===== src/rtl/lfsr_seq_ctrl.sv =====
// rtl/lfsr_seq_ctrl.sv - seed/shift job sequencer driving a 32-bit lfsr over request/response handshakes
// Optional WAIT timeout abort is built only when LFSR_CTRL_TIMEOUT_EN is defined.
module lfsr_seq_ctrl #(
  parameter int DATA_W = 32,
  parameter int CNT_W  = 8
`ifdef LFSR_CTRL_TIMEOUT_EN
  , parameter int TIMEOUT = 16
`endif
) (
  input  logic              clk,
  input  logic              rst,
  input  logic              req_valid,
  output logic              req_ready,
  input  logic [DATA_W-1:0] req_seed,
  input  logic [CNT_W-1:0]  req_count,
  output logic              rsp_valid,
  input  logic              rsp_ready,
  output logic [DATA_W-1:0] rsp_data,
  output logic              rsp_err,
  output logic              busy,
  output logic              lfsr_set,
  output logic              lfsr_shift,
  output logic [DATA_W-1:0] lfsr_seed,
  input  logic [DATA_W-1:0] lfsr_state,
  input  logic              lfsr_done
);

  typedef enum logic [2:0] {
    S_IDLE, S_LOAD, S_SHIFT, S_WAIT, S_CAPTURE, S_RESP
  } state_t;

  state_t           state;
  logic [CNT_W-1:0] remaining;

`ifdef LFSR_CTRL_TIMEOUT_EN
  localparam int TW = $clog2(TIMEOUT + 1);
  logic [TW-1:0] wait_cnt;
`else
  assign rsp_err = 1'b0;
`endif

  always_ff @(posedge clk) begin
    if (rst) begin
      state     <= S_IDLE;
      remaining <= '0;
      lfsr_seed <= '0;
      rsp_data  <= '0;
      rsp_valid <= 1'b0;
`ifdef LFSR_CTRL_TIMEOUT_EN
      rsp_err   <= 1'b0;
      wait_cnt  <= '0;
`endif
    end else begin
      case (state)
        S_IDLE: begin
          if (req_valid) begin
            lfsr_seed <= req_seed;
            remaining <= req_count;
            state     <= S_LOAD;
          end
        end
        S_LOAD: state <= (remaining == '0) ? S_CAPTURE : S_SHIFT;
        S_SHIFT: begin
          // SHIFT is only entered with remaining > 0, so this cannot wrap
          remaining <= remaining - 1'b1;
          state     <= S_WAIT;
`ifdef LFSR_CTRL_TIMEOUT_EN
          wait_cnt  <= '0;
`endif
        end
        S_WAIT: begin
          if (lfsr_done) begin
            state <= (remaining == '0) ? S_CAPTURE : S_SHIFT;
          end
`ifdef LFSR_CTRL_TIMEOUT_EN
          else if (wait_cnt == TW'(TIMEOUT - 1)) begin
            state     <= S_CAPTURE;
            rsp_err   <= 1'b1;
            remaining <= '0;
          end else begin
            wait_cnt <= wait_cnt + 1'b1;
          end
`endif
        end
        S_CAPTURE: begin
          rsp_data  <= lfsr_state;
          rsp_valid <= 1'b1;
          state     <= S_RESP;
        end
        S_RESP: begin
          if (rsp_ready) begin
            rsp_valid <= 1'b0;
`ifdef LFSR_CTRL_TIMEOUT_EN
            rsp_err   <= 1'b0;
`endif
            state     <= S_IDLE;
          end
        end
        default: state <= S_IDLE;
      endcase
    end
  end

  // Strobes are pure state decodes, forced low while reset is asserted
  assign req_ready  = !rst && (state == S_IDLE);
  assign busy       = !rst && (state != S_IDLE);
  assign lfsr_set   = !rst && (state == S_LOAD);
  assign lfsr_shift = !rst && (state == S_SHIFT);

endmodule


===== config.mk =====
export PLATFORM = asap7
export DESIGN_NAME = lfsr_seq_ctrl
export DESIGN_NICKNAME = d
export VERILOG_FILES = /design/src/rtl/lfsr_seq_ctrl.sv
export SDC_FILE = /design/constraint.sdc
export NUM_CORES = 1
export LEC_CHECK = 0
export BUFFER_PORTS_ARGS = -buffer_cell BUFx2_ASAP7_75t_R
export CAP_MARGIN = 20
export CORE_UTILIZATION = 47
export CORNER = BC
export CTS_BUF_LIST = BUFx8_ASAP7_75t_R
export CTS_CLUSTER_SIZE = 20
export DETAILED_ROUTE_END_ITERATION = 16
export GPL_ROUTABILITY_DRIVEN = 0
export PLACE_DENSITY = 0.83
export SYNTH_ARGS = -nofsm -noshare
export SYNTH_HDL_FRONTEND = slang
export SYNTH_SLANG_ARGS = --single-unit

===== constraint.sdc =====
# times in ps, capacitances in fF
create_clock -name clk -period 160 [get_ports clk]
set_input_delay 32 -clock clk [delete_from_list [all_inputs] [get_ports clk]]
set_output_delay 32 -clock clk [all_outputs]
set_load 0.5 [all_outputs]

# Yosys cells after proc, flatten, opt, wreduce, memory -nomap -nowiden
# Cells that the tools add are included.
# totals
regBits	76
input_bits	77
output_inout_bits	70
elab_cells	37
# classes
n_addsub	1
n_eq_ne	8
n_mux	9
n_reduce_logical	14
# ops
operator	n
3-bit case mux with 6 select lines	1
8-bit case mux with 2 select lines	1
3-bit 2-to-1 mux	4
8-bit zero test	1
8-bit 2-to-1 mux	1
8-bit by 1-bit subtractor with 8-bit output, second input constant	1
3-bit by 2-bit == test with 1-bit output, second input constant	2
3-bit == test, second input constant	2
2-bit inequality test, second input constant	3
2-bit AND reduction	3
1-bit logical AND	4
2-bit nonzero test	2
3-bit by 1-bit == test with 1-bit output, second input constant	1
3-bit zero test	1
3-bit AND reduction	1
3-bit nonzero test	1
1-bit case mux with 2 select lines	1
1-bit zero test	1
1-bit 2-to-1 mux	1

# Depth between registers and ports, before layout
# Gate-level depths: netlist of run 1.
# logic_depth
ltp_word	4
mapped_depth	7
ltp_nobuf	4

# Least setup slack after synthesis of run 1
# Ideal clock, no wire load.
# synth_path
path_kind	register to register
start	reg remaining[0]
end	reg state[2]
setup_ps	15.1
arrival_time_ps	152.4
required_ps	144.9
slack_ps	-7.4
stages_incl_launch_ff	5
n_path_buf	0
period_less_slack_ps	167.4
path_cell_list	DFFHQNx1 > AND5x2 > AND3x4 > AND5x1 > OA21x2
# synth_via
elab_chain_cells	4
# synth_rtl
element	line_no	text
from (decl)	33	logic [CNT_W-1:0] remaining;
from (signal assigned)	58	remaining <= req_count;
from (signal assigned)	65	remaining <= remaining - 1'b1;
8-bit zero test (*)	62, 73	
3-bit 2-to-1 mux (*)	62, 73	
3-bit 2-to-1 mux	72	if (lfsr_done) begin
3-bit case mux with 6 select lines (*)	54	case (state)
to (signal assigned)	62	S_LOAD: state <= (remaining == '0) ? S_CAPTURE : S_SHIFT;
to (signal assigned)	73	state <= (remaining == '0) ? S_CAPTURE : S_SHIFT;
to (decl)	32	state_t state;
# Every way passes the cells marked *; elsewhere a longest branch is shown, timed or not. The select of a mux whose other input is x is not followed.
# A chain may end at the register's enable or synchronous reset.

# Worst setup path after layout of run 1
# layout_path
start	reg state[1]
end	out lfsr_set
# layout_via
elab_chain_cells	2
# layout_rtl
element	line_no	text
3-bit by 1-bit == test with 1-bit output	107	assign lfsr_set = !rst && (state == S_LOAD);
1-bit logical AND	107	
to (decl)	21	output logic lfsr_set,
# No other way between the ends.

==> flow_metrics.tcl, run 1 <==
set metrics [dict create \
    status "complete, but fails checks" \
    violations "setup timing" \
    cts-root-buf "BUFx8" \
    final_cells 629 \
    hp-class "input port to register" \
    antenna-diode-count 0 \
    syn_nets 450 \
    drive_gt1_frac 0.5928 \
    worst-path-max-fanout 5 \
    nNetsFinal 629 \
    r2r_start "state[2]$_SDFFE_PP0P_" \
    start_util 0.4810 \
    worstPathRequired_ps 128 \
    comb_power_share 0.437 \
    syn_inst 373 \
    grt_pass1_vias 3809 \
    maxCapViolations 0 \
    internal_power_uw 2004 \
    drt_wl_total_um 1170 \
    layout_common_cells "142 x BUFx2, 76 x INVx1, 74 x DFFHQNx1" \
    avgSynthCellArea_um2 0.1301 \
    cts_tree "built" \
    worstSetupStartpoint "state[1]$_SDFFE_PP0P_" \
    cts.path.max_buffers 2 \
    dp_cells 594 \
    critical_path_arrival_ps 152 \
    numClockSinks 76 \
    wl_m3_um 524 \
    ios 147 \
    tightest_slew_ps 50.10 \
    worst_clock_skew_ps 1.984 \
    yosys_warnings 1 \
    die_w_um 12.16 \
    syn_area_um2 48.52 \
    finalSetupViolations 77 \
    seqPwrFrac 0.372 \
    post-dp-hpwl_um 830.5 \
    dr_wl_m4_um 139 \
    wl_m2_um 447 \
    switchingPower_uw 830.3 \
    grt_pass1_wl_um 1773 \
    clock.fmax_mhz 5442 \
    drtIter0Drc 79 \
    finalMaxSlewViolations 0 \
    via_per_inst 6.326 \
    period_share 1.148 \
    hold_ws_ps 5.270 \
    grt_max_degree 46 \
    layout_setup_ws_ps -23.74 \
    holdCritStartpoint "req_count[4]" \
    sw_frac_of_total 0.2929 \
    final_hold_viol_count 0 \
    wire_per_inst_um 1.860 \
    clkTransAtPathRegs_ps 12 \
    utilization 0.6703 \
    die-height_um 12.16 \
    synth-main-ff-cell "DFFHQNx1" \
    min_period_ps 183.7 \
    rsz0062_at_grt "yes" \
    core_um2 100.9 \
    ys_seq_elements 76 \
    slew_headroom 0.8434 \
    layout.cells.most_common "BUFx2" \
    leakage_uw 0.04780 \
    place_ws_ps -1.746 \
    area_growth_syn_to_layout_pct 39.36 \
    fillCellCount 501 \
    row_count 37 \
    path_class "register to primary output" \
    postRouteAntennaNets 0 \
    cts_buffers 9 \
    ir_drop_mv 15.02 \
    grtUsageTotal 0.09123 \
    io_buffers 145 \
    cts_hold_buf 0 \
    drt-pass1-iter-count 3 \
    ys_seq_area_frac 0.4567 \
    clock_latency_ps 40 \
    p_clk_frac 0.191 \
    worstSetupStartpointType "register" \
    vias 3979 \
    grt-ovfl-total 0 \
    async_flop_share 0 \
    h-tree-depth 3 \
    powerDensity_nw_per_um2 41910 \
    endpoint_kind "primary output" \
    synth_cell_types 31 \
    die_area_um2 147.9 \
    route.detailed.drc 0 \
]
## worst paths after layout
kind / end / slack [ps] / cells after the start
max: lfsr_set / -24 / 4
min: remaining[4]$_SDFFE_PP0P_ / 5 / 3
max reg2reg: remaining[7]$_SDFFE_PP0P_ / -17 / 6
min reg2reg: remaining[6]$_SDFFE_PP0P_ / 48 / 2
## final cells by class
| cell class | count | area (um2) | area share |
|---|---|---|---|
| Inverter | 74 | 3.237 | 0.04787 |
| Timing Repair Buffer | 193 | 16.80 | 0.2484 |
| Clock inverter | 4 | 0.2333 | 0.003450 |
| Tie cell | 1 | 0.04374 | 0.0006468 |
| Multi-Input combinational cell | 197 | 21.21 | 0.3137 |
| Sequential cell | 76 | 22.19 | 0.3282 |
| Tap cell | 74 | 2.158 | 0.03191 |
| Clock buffer | 10 | 1.750 | 0.02587 |
## cell usage after synthesis (3+ instances only)
cell,n,area share
AND2x2,4,0.0072
AND4x1,3,0.0063
AO21x1,6,0.011
AOI21x1,6,0.014
AOI22x1,4,0.012
BUFx2,18,0.027
BUFx3,4,0.0072
BUFx6f,3,0.0090
DFFHQNx1,76,0.46
INVx1,74,0.067
NAND2x1,36,0.065
OA211x2,68,0.16
OA21x2,5,0.011
OR2x2,34,0.061
OR3x1,10,0.018
## power by group through the flow
stage	Clock (uW)	Sequential, uW	Combinational [uW]
final	543	1050	1240
after global routing	571	1060	1290
after CTS	545	1050	1130
after detailed placement	0	1070	1090
after global placement	0	1070	1080
after floorplan	0	1070	784
## routing by layer
layer / vias up / global-route usage / share of wire
M1: 1587 / - / -
M2: 2036 / 0.2056 / 0.38
M4: 70 / 0.04219 / 0.12
M5: 0 / 0.03613 / 0.050
M7: - / 0 / 0
M6: 0 / 0 / 0
M3: 286 / 0.1669 / 0.45
## stage by stage
step / power, uW / setup TNS [ps] / cell area, um2
2_1_floorplan: 1858 / -68.49 / 48.67
3_3_place_gp: 2149 / 0 / 61.88
3_5_place_dp: 2164 / -5.952 / 61.88
4_1_cts: 2727 / -464.7 / 64.49
5_1_grt: 2925 / -1096 / 67.62
6_report: 2834 / -796.9 / 67.62
## repair_timing
action                     4_1_cts  5_1_grt
setup buffers                    5        8
gates cloned                     1        9
setup endpoints to repair        4       74
gates resized for setup          7       35
pin swaps                        4       21
## worst max-delay path, stage by stage (launching register included)
cell and delay (ps):
DFFHQNx2 49, BUFx3 18, BUFx6f 12, AND4x1 20
BUFx3 13
## state kept, by name (all words and copies together), names as in the netlist
signal / count
lfsr_seed: 32
rsp_data: 32
remaining: 8
state: 3
rsp_valid: 1
## cells by family after synthesis
kind of cell	synth area share
flops	0.4567
simple gates	0.1947
buf+inv	0.1154
compound gates	0.2323
other cells	0.0009014
Note: power is estimated with default switching activity, not from simulation.
==> inputs of run 2 (changes only) <==
Settings changed: CTS_BUF_LIST BUFx8_ASAP7_75t_R to BUFx4_ASAP7_75t_R.
==> run 2 against run 1 <==
  * The flow still finishes with violations (setup timing)
  * Setup slack got worse by 6.8 ps
  * Non-clock buffer count rose by 12
  * Clock-buffer cell count rose by 1
  * Total power fell by 2.4%
  * Die area did not move
  * Maximum frequency fell by 3.6%
  * Sequential share of layout area fell by 0.55 points
  * Cell count rose by 1.9%
  * Critical endpoint is now req_ready
==> flow_metrics.tcl, run 2 (synthesized netlist as in run 1, its figures left out) <==
set metrics [dict create \
    dp_cells 594 \
    nNetsFinal 641 \
    h-tree-depth 3 \
    cp_num_buf_inv 2 \
    cts_buffers 9 \
    worst_clock_skew_ps 3.401 \
    grt_pass1_vias 3819 \
    row_count 37 \
    cp_slowest_stage_delay_ps 44 \
    clock_latency_ps 47 \
    antenna-diode-count 0 \
    drt_wl_total_um 1171 \
    min_period_ps 190.5 \
    hp-class "input port to register" \
    slew_headroom 0.8292 \
    min_to "rsp_data[27]$_SDFFE_PP0P_" \
    wire_per_inst_um 1.827 \
    vias 4062 \
    wl_m3_um 518 \
    wl_m2_um 440 \
    worst-path-max-fanout 5 \
    io_buffers 145 \
    path_cells "BUFx6f > AND3x4 > AND2x4 > BUFx3" \
    layout.cells.most_common "BUFx2" \
    drtIter0Drc 94 \
    leakage_uw 0.04933 \
    worstPathRequired_ps 128 \
    numClockSinks 76 \
    final_cells 641 \
    ios 147 \
    start_util 0.4810 \
    holdPathStages 2 \
    die_w_um 12.16 \
    highest_layer "M5" \
    largest_registers "lfsr_seed x32, rsp_data x32, remaining x8" \
    drt-pass1-iter-count 4 \
    cp_top_family "flip-flops" \
    endpoint_kind "primary output" \
    die-height_um 12.16 \
    holdCritStartpoint "lfsr_state[27]" \
    timing.rr.end "lfsr_seed[18]$_SDFFE_PP0P_" \
    rrSetupSlack_ps -15 \
    tns_ps -817.6 \
    grt_max_degree 46 \
    tightest_slew_ps 54.64 \
    clock.fmax_mhz 5248 \
    die_area_um2 147.9 \
    postRouteAntennaNets 0 \
    grtUsageTotal 0.09195 \
    path_class "register to primary output" \
    powerDensity_nw_per_um2 40210 \
    r2r_start "state[1]$_SDFFE_PP0P_" \
    via_per_inst 6.337 \
    status "complete, but fails checks" \
    violations "setup timing" \
    finalSetupViolations 73 \
    cts.path.max_buffers 2 \
    maxCapViolations 0 \
    layout_common_cells "147 x BUFx2, 74 x DFFHQNx1, 73 x INVx1" \
    worstSetupStartpointType "register" \
    dr_wl_m4_um 149 \
    area_growth_syn_to_layout_pct 41.74 \
    final_hold_viol_count 0 \
    route.detailed.drc 0 \
    layout_setup_ws_ps -30.54 \
    grt_pass1_wl_um 1786 \
    post-dp-hpwl_um 830.5 \
    worstSetupStartpoint "state[0]$_SDFFE_PP0P_" \
    drive_gt1_frac 0.6190 \
    finalMaxSlewViolations 0 \
    cts_tree "built" \
    core_um2 100.9 \
    ir_drop_mv 12.79 \
    grt-ovfl-total 0 \
    period_share 1.191 \
    rsz0062_at_grt "yes" \
    cts-root-buf "BUFx4" \
    cpMaxStageDelayCell "DFFHQNx1" \
    clkTransAtPathRegs_ps 19 \
    r2r_cells 7 \
    critical_path_arrival_ps 159 \
]
run 2: cell count changes in the layout (fill, tap and decap cells not counted):
cell	before	now
BUFx4	0	11
BUFx8	10	0
NAND2x1	32	25
NAND2x2	5	12
BUFx2	142	147
BUFx3	27	30
BUFx6f	14	17
INVx1	76	73
INVx2	0	2
AND2x2	4	3
AND2x4	0	1
BUFx12f	6	7
run 2: routing by layer:
| layer | vias to the layer above | track usage |
|---|---|---|
| M7 | - | 0 |
| M6 | 0 | 0 |
| M5 | 0 | 0.03808 |
| M4 | 70 | 0.04219 |
| M3 | 295 | 0.1649 |
| M2 | 2086 | 0.2102 |
| M1 | 1611 | - |
run 2: stage by stage:
step	power [uW]	hold WS, ps	area [um2]	setup WS (ps)	utilization
after floorplan	1858	34.91	48.67	-4.474	-
after global placement	2149	47.11	61.88	0.4585	0.6134
after detailed placement	2164	47.55	61.88	-1.746	0.6134
after CTS	2605	2.850	64.28	-30.56	0.6372
after global routing	2859	0.1386	68.77	-34.99	0.6817
final	2765	3.027	68.77	-30.54	0.6817
run 2: where the power goes:
part	internal [uW]	switching, uW
combinational	783	517
clock	172	243
sequential	971	78.7
run 2: what timing repair did:
| item | CTS | global route |
|---|---|---|
| endpoints found under the hold margin | 4 | 0 |
| endpoints found under the setup margin | 4 | 78 |
| setup buffers | 7 | 13 |
| hold buffers | 4 | 0 |
| cloned | 1 | 12 |
| pin swaps | 5 | 7 |
| gates resized for setup | 7 | 52 |
run 2: how the worst max path moves through the flow:
stage	to	slack, ps	depth (start not counted)
after global routing	req_ready	-35	4
after CTS	req_ready	-31	4
after global placement	remaining[7]$_SDFFE_PP0P_	0.5	5
final	req_ready	-31	4
after detailed placement	remaining[7]$_SDFFE_PP0P_	-2	5
after floorplan	remaining[1]$_SDFFE_PP0P_	-4	5
run 2: layout make-up:
cell class | instances | area (um2)
fill | 499 | 32.11
sequential | 76 | 22.19
multi-input combinational | 197 | 21.68
timing repair buffer | 205 | 18.12
inverter | 74 | 3.251
tap | 74 | 2.158
clock buffer | 11 | 1.123
clock inverter | 3 | 0.2041
tie | 1 | 0.04374
==> inputs of run 3 (changes only) <==
Settings changed: PLACE_DENSITY 0.83 to 0.8.
==> run 3 against run 2 <==
  * The flow still finishes with violations (setup timing)
  * Register-to-register slack lost 4 ps
  * Design area shrank 2.1%
  * Die area did not move
  * Critical path depth increased by 1
  * Maximum frequency is 2.4% lower
  * Sequential share of layout area up 0.69 points
  * Global-route usage up 0.28 points
  * Largest power group unchanged
==> flow_metrics.tcl, run 3 (synthesized netlist as in run 1, its figures left out) <==
set metrics [dict create \
    numClockSinks 76 \
    drtIter0Drc 88 \
    holdCritStartpoint "req_seed[18]" \
    switchingPower_uw 862.9 \
    die-height_um 12.16 \
    post-dp-hpwl_um 845.1 \
    hold_ws_ps 3.036 \
    drt_wl_total_um 1189 \
    path_cells "BUFx3 > BUFx6f > NOR2x2 > AND2x2 > BUFx3" \
    finalSetupViolations 76 \
    worst_clock_skew_ps 3.741 \
    clock.fmax_mhz 5121 \
    grt_max_degree 45 \
    r2r_start "state[1]$_SDFFE_PP0P_" \
    period_share 1.220 \
    critical_path_arrival_ps 163 \
    comb_power_share 0.463 \
    wl_m3_um 534 \
    die_area_um2 147.9 \
    powerDensity_nw_per_um2 41590 \
    grt_pass1_wl_um 1841 \
    tightest_slew_ps 60.16 \
    ios 147 \
    min_period_ps 195.3 \
    drive_gt1_frac 0.6004 \
    cpMaxStageDelayCell "DFFHQNx2" \
    clock_latency_ps 47 \
    endpoint_kind "primary output" \
    final_cells 642 \
    layout.cells.most_common "BUFx2" \
    worstSetupStartpointType "register" \
    grtUsageTotal 0.09480 \
    finalMaxSlewViolations 0 \
    start_util 0.4810 \
    cts.path.max_buffers 2 \
    antenna-diode-count 0 \
    grt_pass1_vias 3788 \
    maxCapViolations 0 \
    worstSetupStartpoint "state[1]$_SDFFE_PP0P_" \
    p_clk_frac 0.163 \
    status "complete, but fails checks" \
    violations "setup timing" \
    grt-ovfl-total 0 \
    path_common_cell "BUFx3" \
    via_per_inst 6.160 \
    sw_frac_of_total 0.3081 \
    seqPwrFrac 0.374 \
    slew_headroom 0.8120 \
    leakage_uw 0.04575 \
    layout_setup_ws_ps -35.28 \
    clkTransAtPathRegs_ps 20 \
    wl_m2_um 443 \
    h-tree-depth 3 \
    worstPathRequired_ps 128 \
    dp_cells 595 \
    ir_drop_mv 12.68 \
    rsz0062_at_grt "yes" \
    wire_per_inst_um 1.852 \
    cts_buffers 9 \
    layout_common_cells "148 x BUFx2, 74 x INVx1, 74 x DFFHQNx1" \
    area_growth_syn_to_layout_pct 38.76 \
    worst-path-max-fanout 4 \
    vias 3955 \
    largest_registers "lfsr_seed x32, rsp_data x32, remaining x8" \
    hp-class "input port to register" \
    row_count 37 \
    drt-pass1-iter-count 4 \
    postRouteAntennaNets 0 \
    io_buffers 145 \
    cts-root-buf "BUFx4" \
    nNetsFinal 640 \
    final_hold_viol_count 0 \
    cts_tree "built" \
    place_ws_ps -3.939 \
    internal_power_uw 1937 \
    cp_slowest_stage_delay_ps 50 \
    path_class "register to primary output" \
    core_um2 100.9 \
    route.detailed.drc 0 \
    die_w_um 12.16 \
    dr_wl_m4_um 155 \
]
-- run 3: cell count changes in the layout (fill, tap and decap cells not counted), moves of 2 or more --
cell,delta
INVx4,+2
NAND2x2,-10
BUFx6f,+8
BUFx12f,-7
INVx2,-2
BUFx4f,-3
INVx5,+2
NAND2x1,+10
-- run 3: power groups by stage --
stage / Combinational (uW) / Sequential [uW] / Clock [uW]
6_report: 1300 / 1050 / 457
5_1_grt: 1350 / 1060 / 477
4_1_cts: 1190 / 1050 / 461
3_5_place_dp: 1090 / 1080 / 0
3_3_place_gp: 1080 / 1080 / 0
2_1_floorplan: 784 / 1070 / 0
-- run 3: path summary, 6_finish.rpt --
kind / to / slack (ps) / depth (start not counted)
min reg2reg: remaining[4]$_SDFFE_PP0P_ / 48 / 2
max: lfsr_shift / -35 / 5
max reg2reg: remaining[1]$_SDFFE_PP0P_ / -19 / 8
min: lfsr_seed[18]$_SDFFE_PP0P_ / 3 / 2
-- run 3: layout make-up --
type / count / area [um2]
Tie cell: 1 / 0.04374
Sequential cell: 76 / 22.19
Tap cell: 74 / 2.158
Multi-Input combinational cell: 196 / 20.86
Clock buffer: 11 / 1.123
Clock inverter: 5 / 0.4520
Timing Repair Buffer: 205 / 17.26
Inverter: 74 / 3.237
Fill cell: 526 / 33.55
-- run 3: timing repair --
item,CTS,global route
gates cloned,4,4
pin swaps,7,8
endpoints found under the setup margin,24,80
resized for setup,21,17
endpoints found under the hold margin,4,0
hold buffers,4,0
setup buffers,9,12
-- run 3: worst max-delay path, delay by kind of cell (launching register included) --
kind                   cells  cell delay (ps)
and+or+nand+nor            2               22
DFF                        1               50
buffers and inverters      3               43
-- run 3: layer usage --
layer	track usage	share of wire	vias to the layer above
M1	-	-	1610
M2	0.2145	0.37	1977
M3	0.1737	0.45	297
M4	0.04649	0.13	71
M5	0.03335	0.046	0
M6	0	0	0
M7	0	0	-
-- run 3: through the flow --
stage	area, um2	setup TNS (ps)	utilization	total power, uW
6_report	67.33	-771.0	0.6674	2800
5_1_grt	67.33	-1063	0.6674	2885
2_1_floorplan	48.67	-68.49	-	1858
4_1_cts	65.49	-281.9	0.6492	2695
3_5_place_dp	62.02	-77.66	0.6148	2170
3_3_place_gp	62.02	-43.68	0.6148	2156
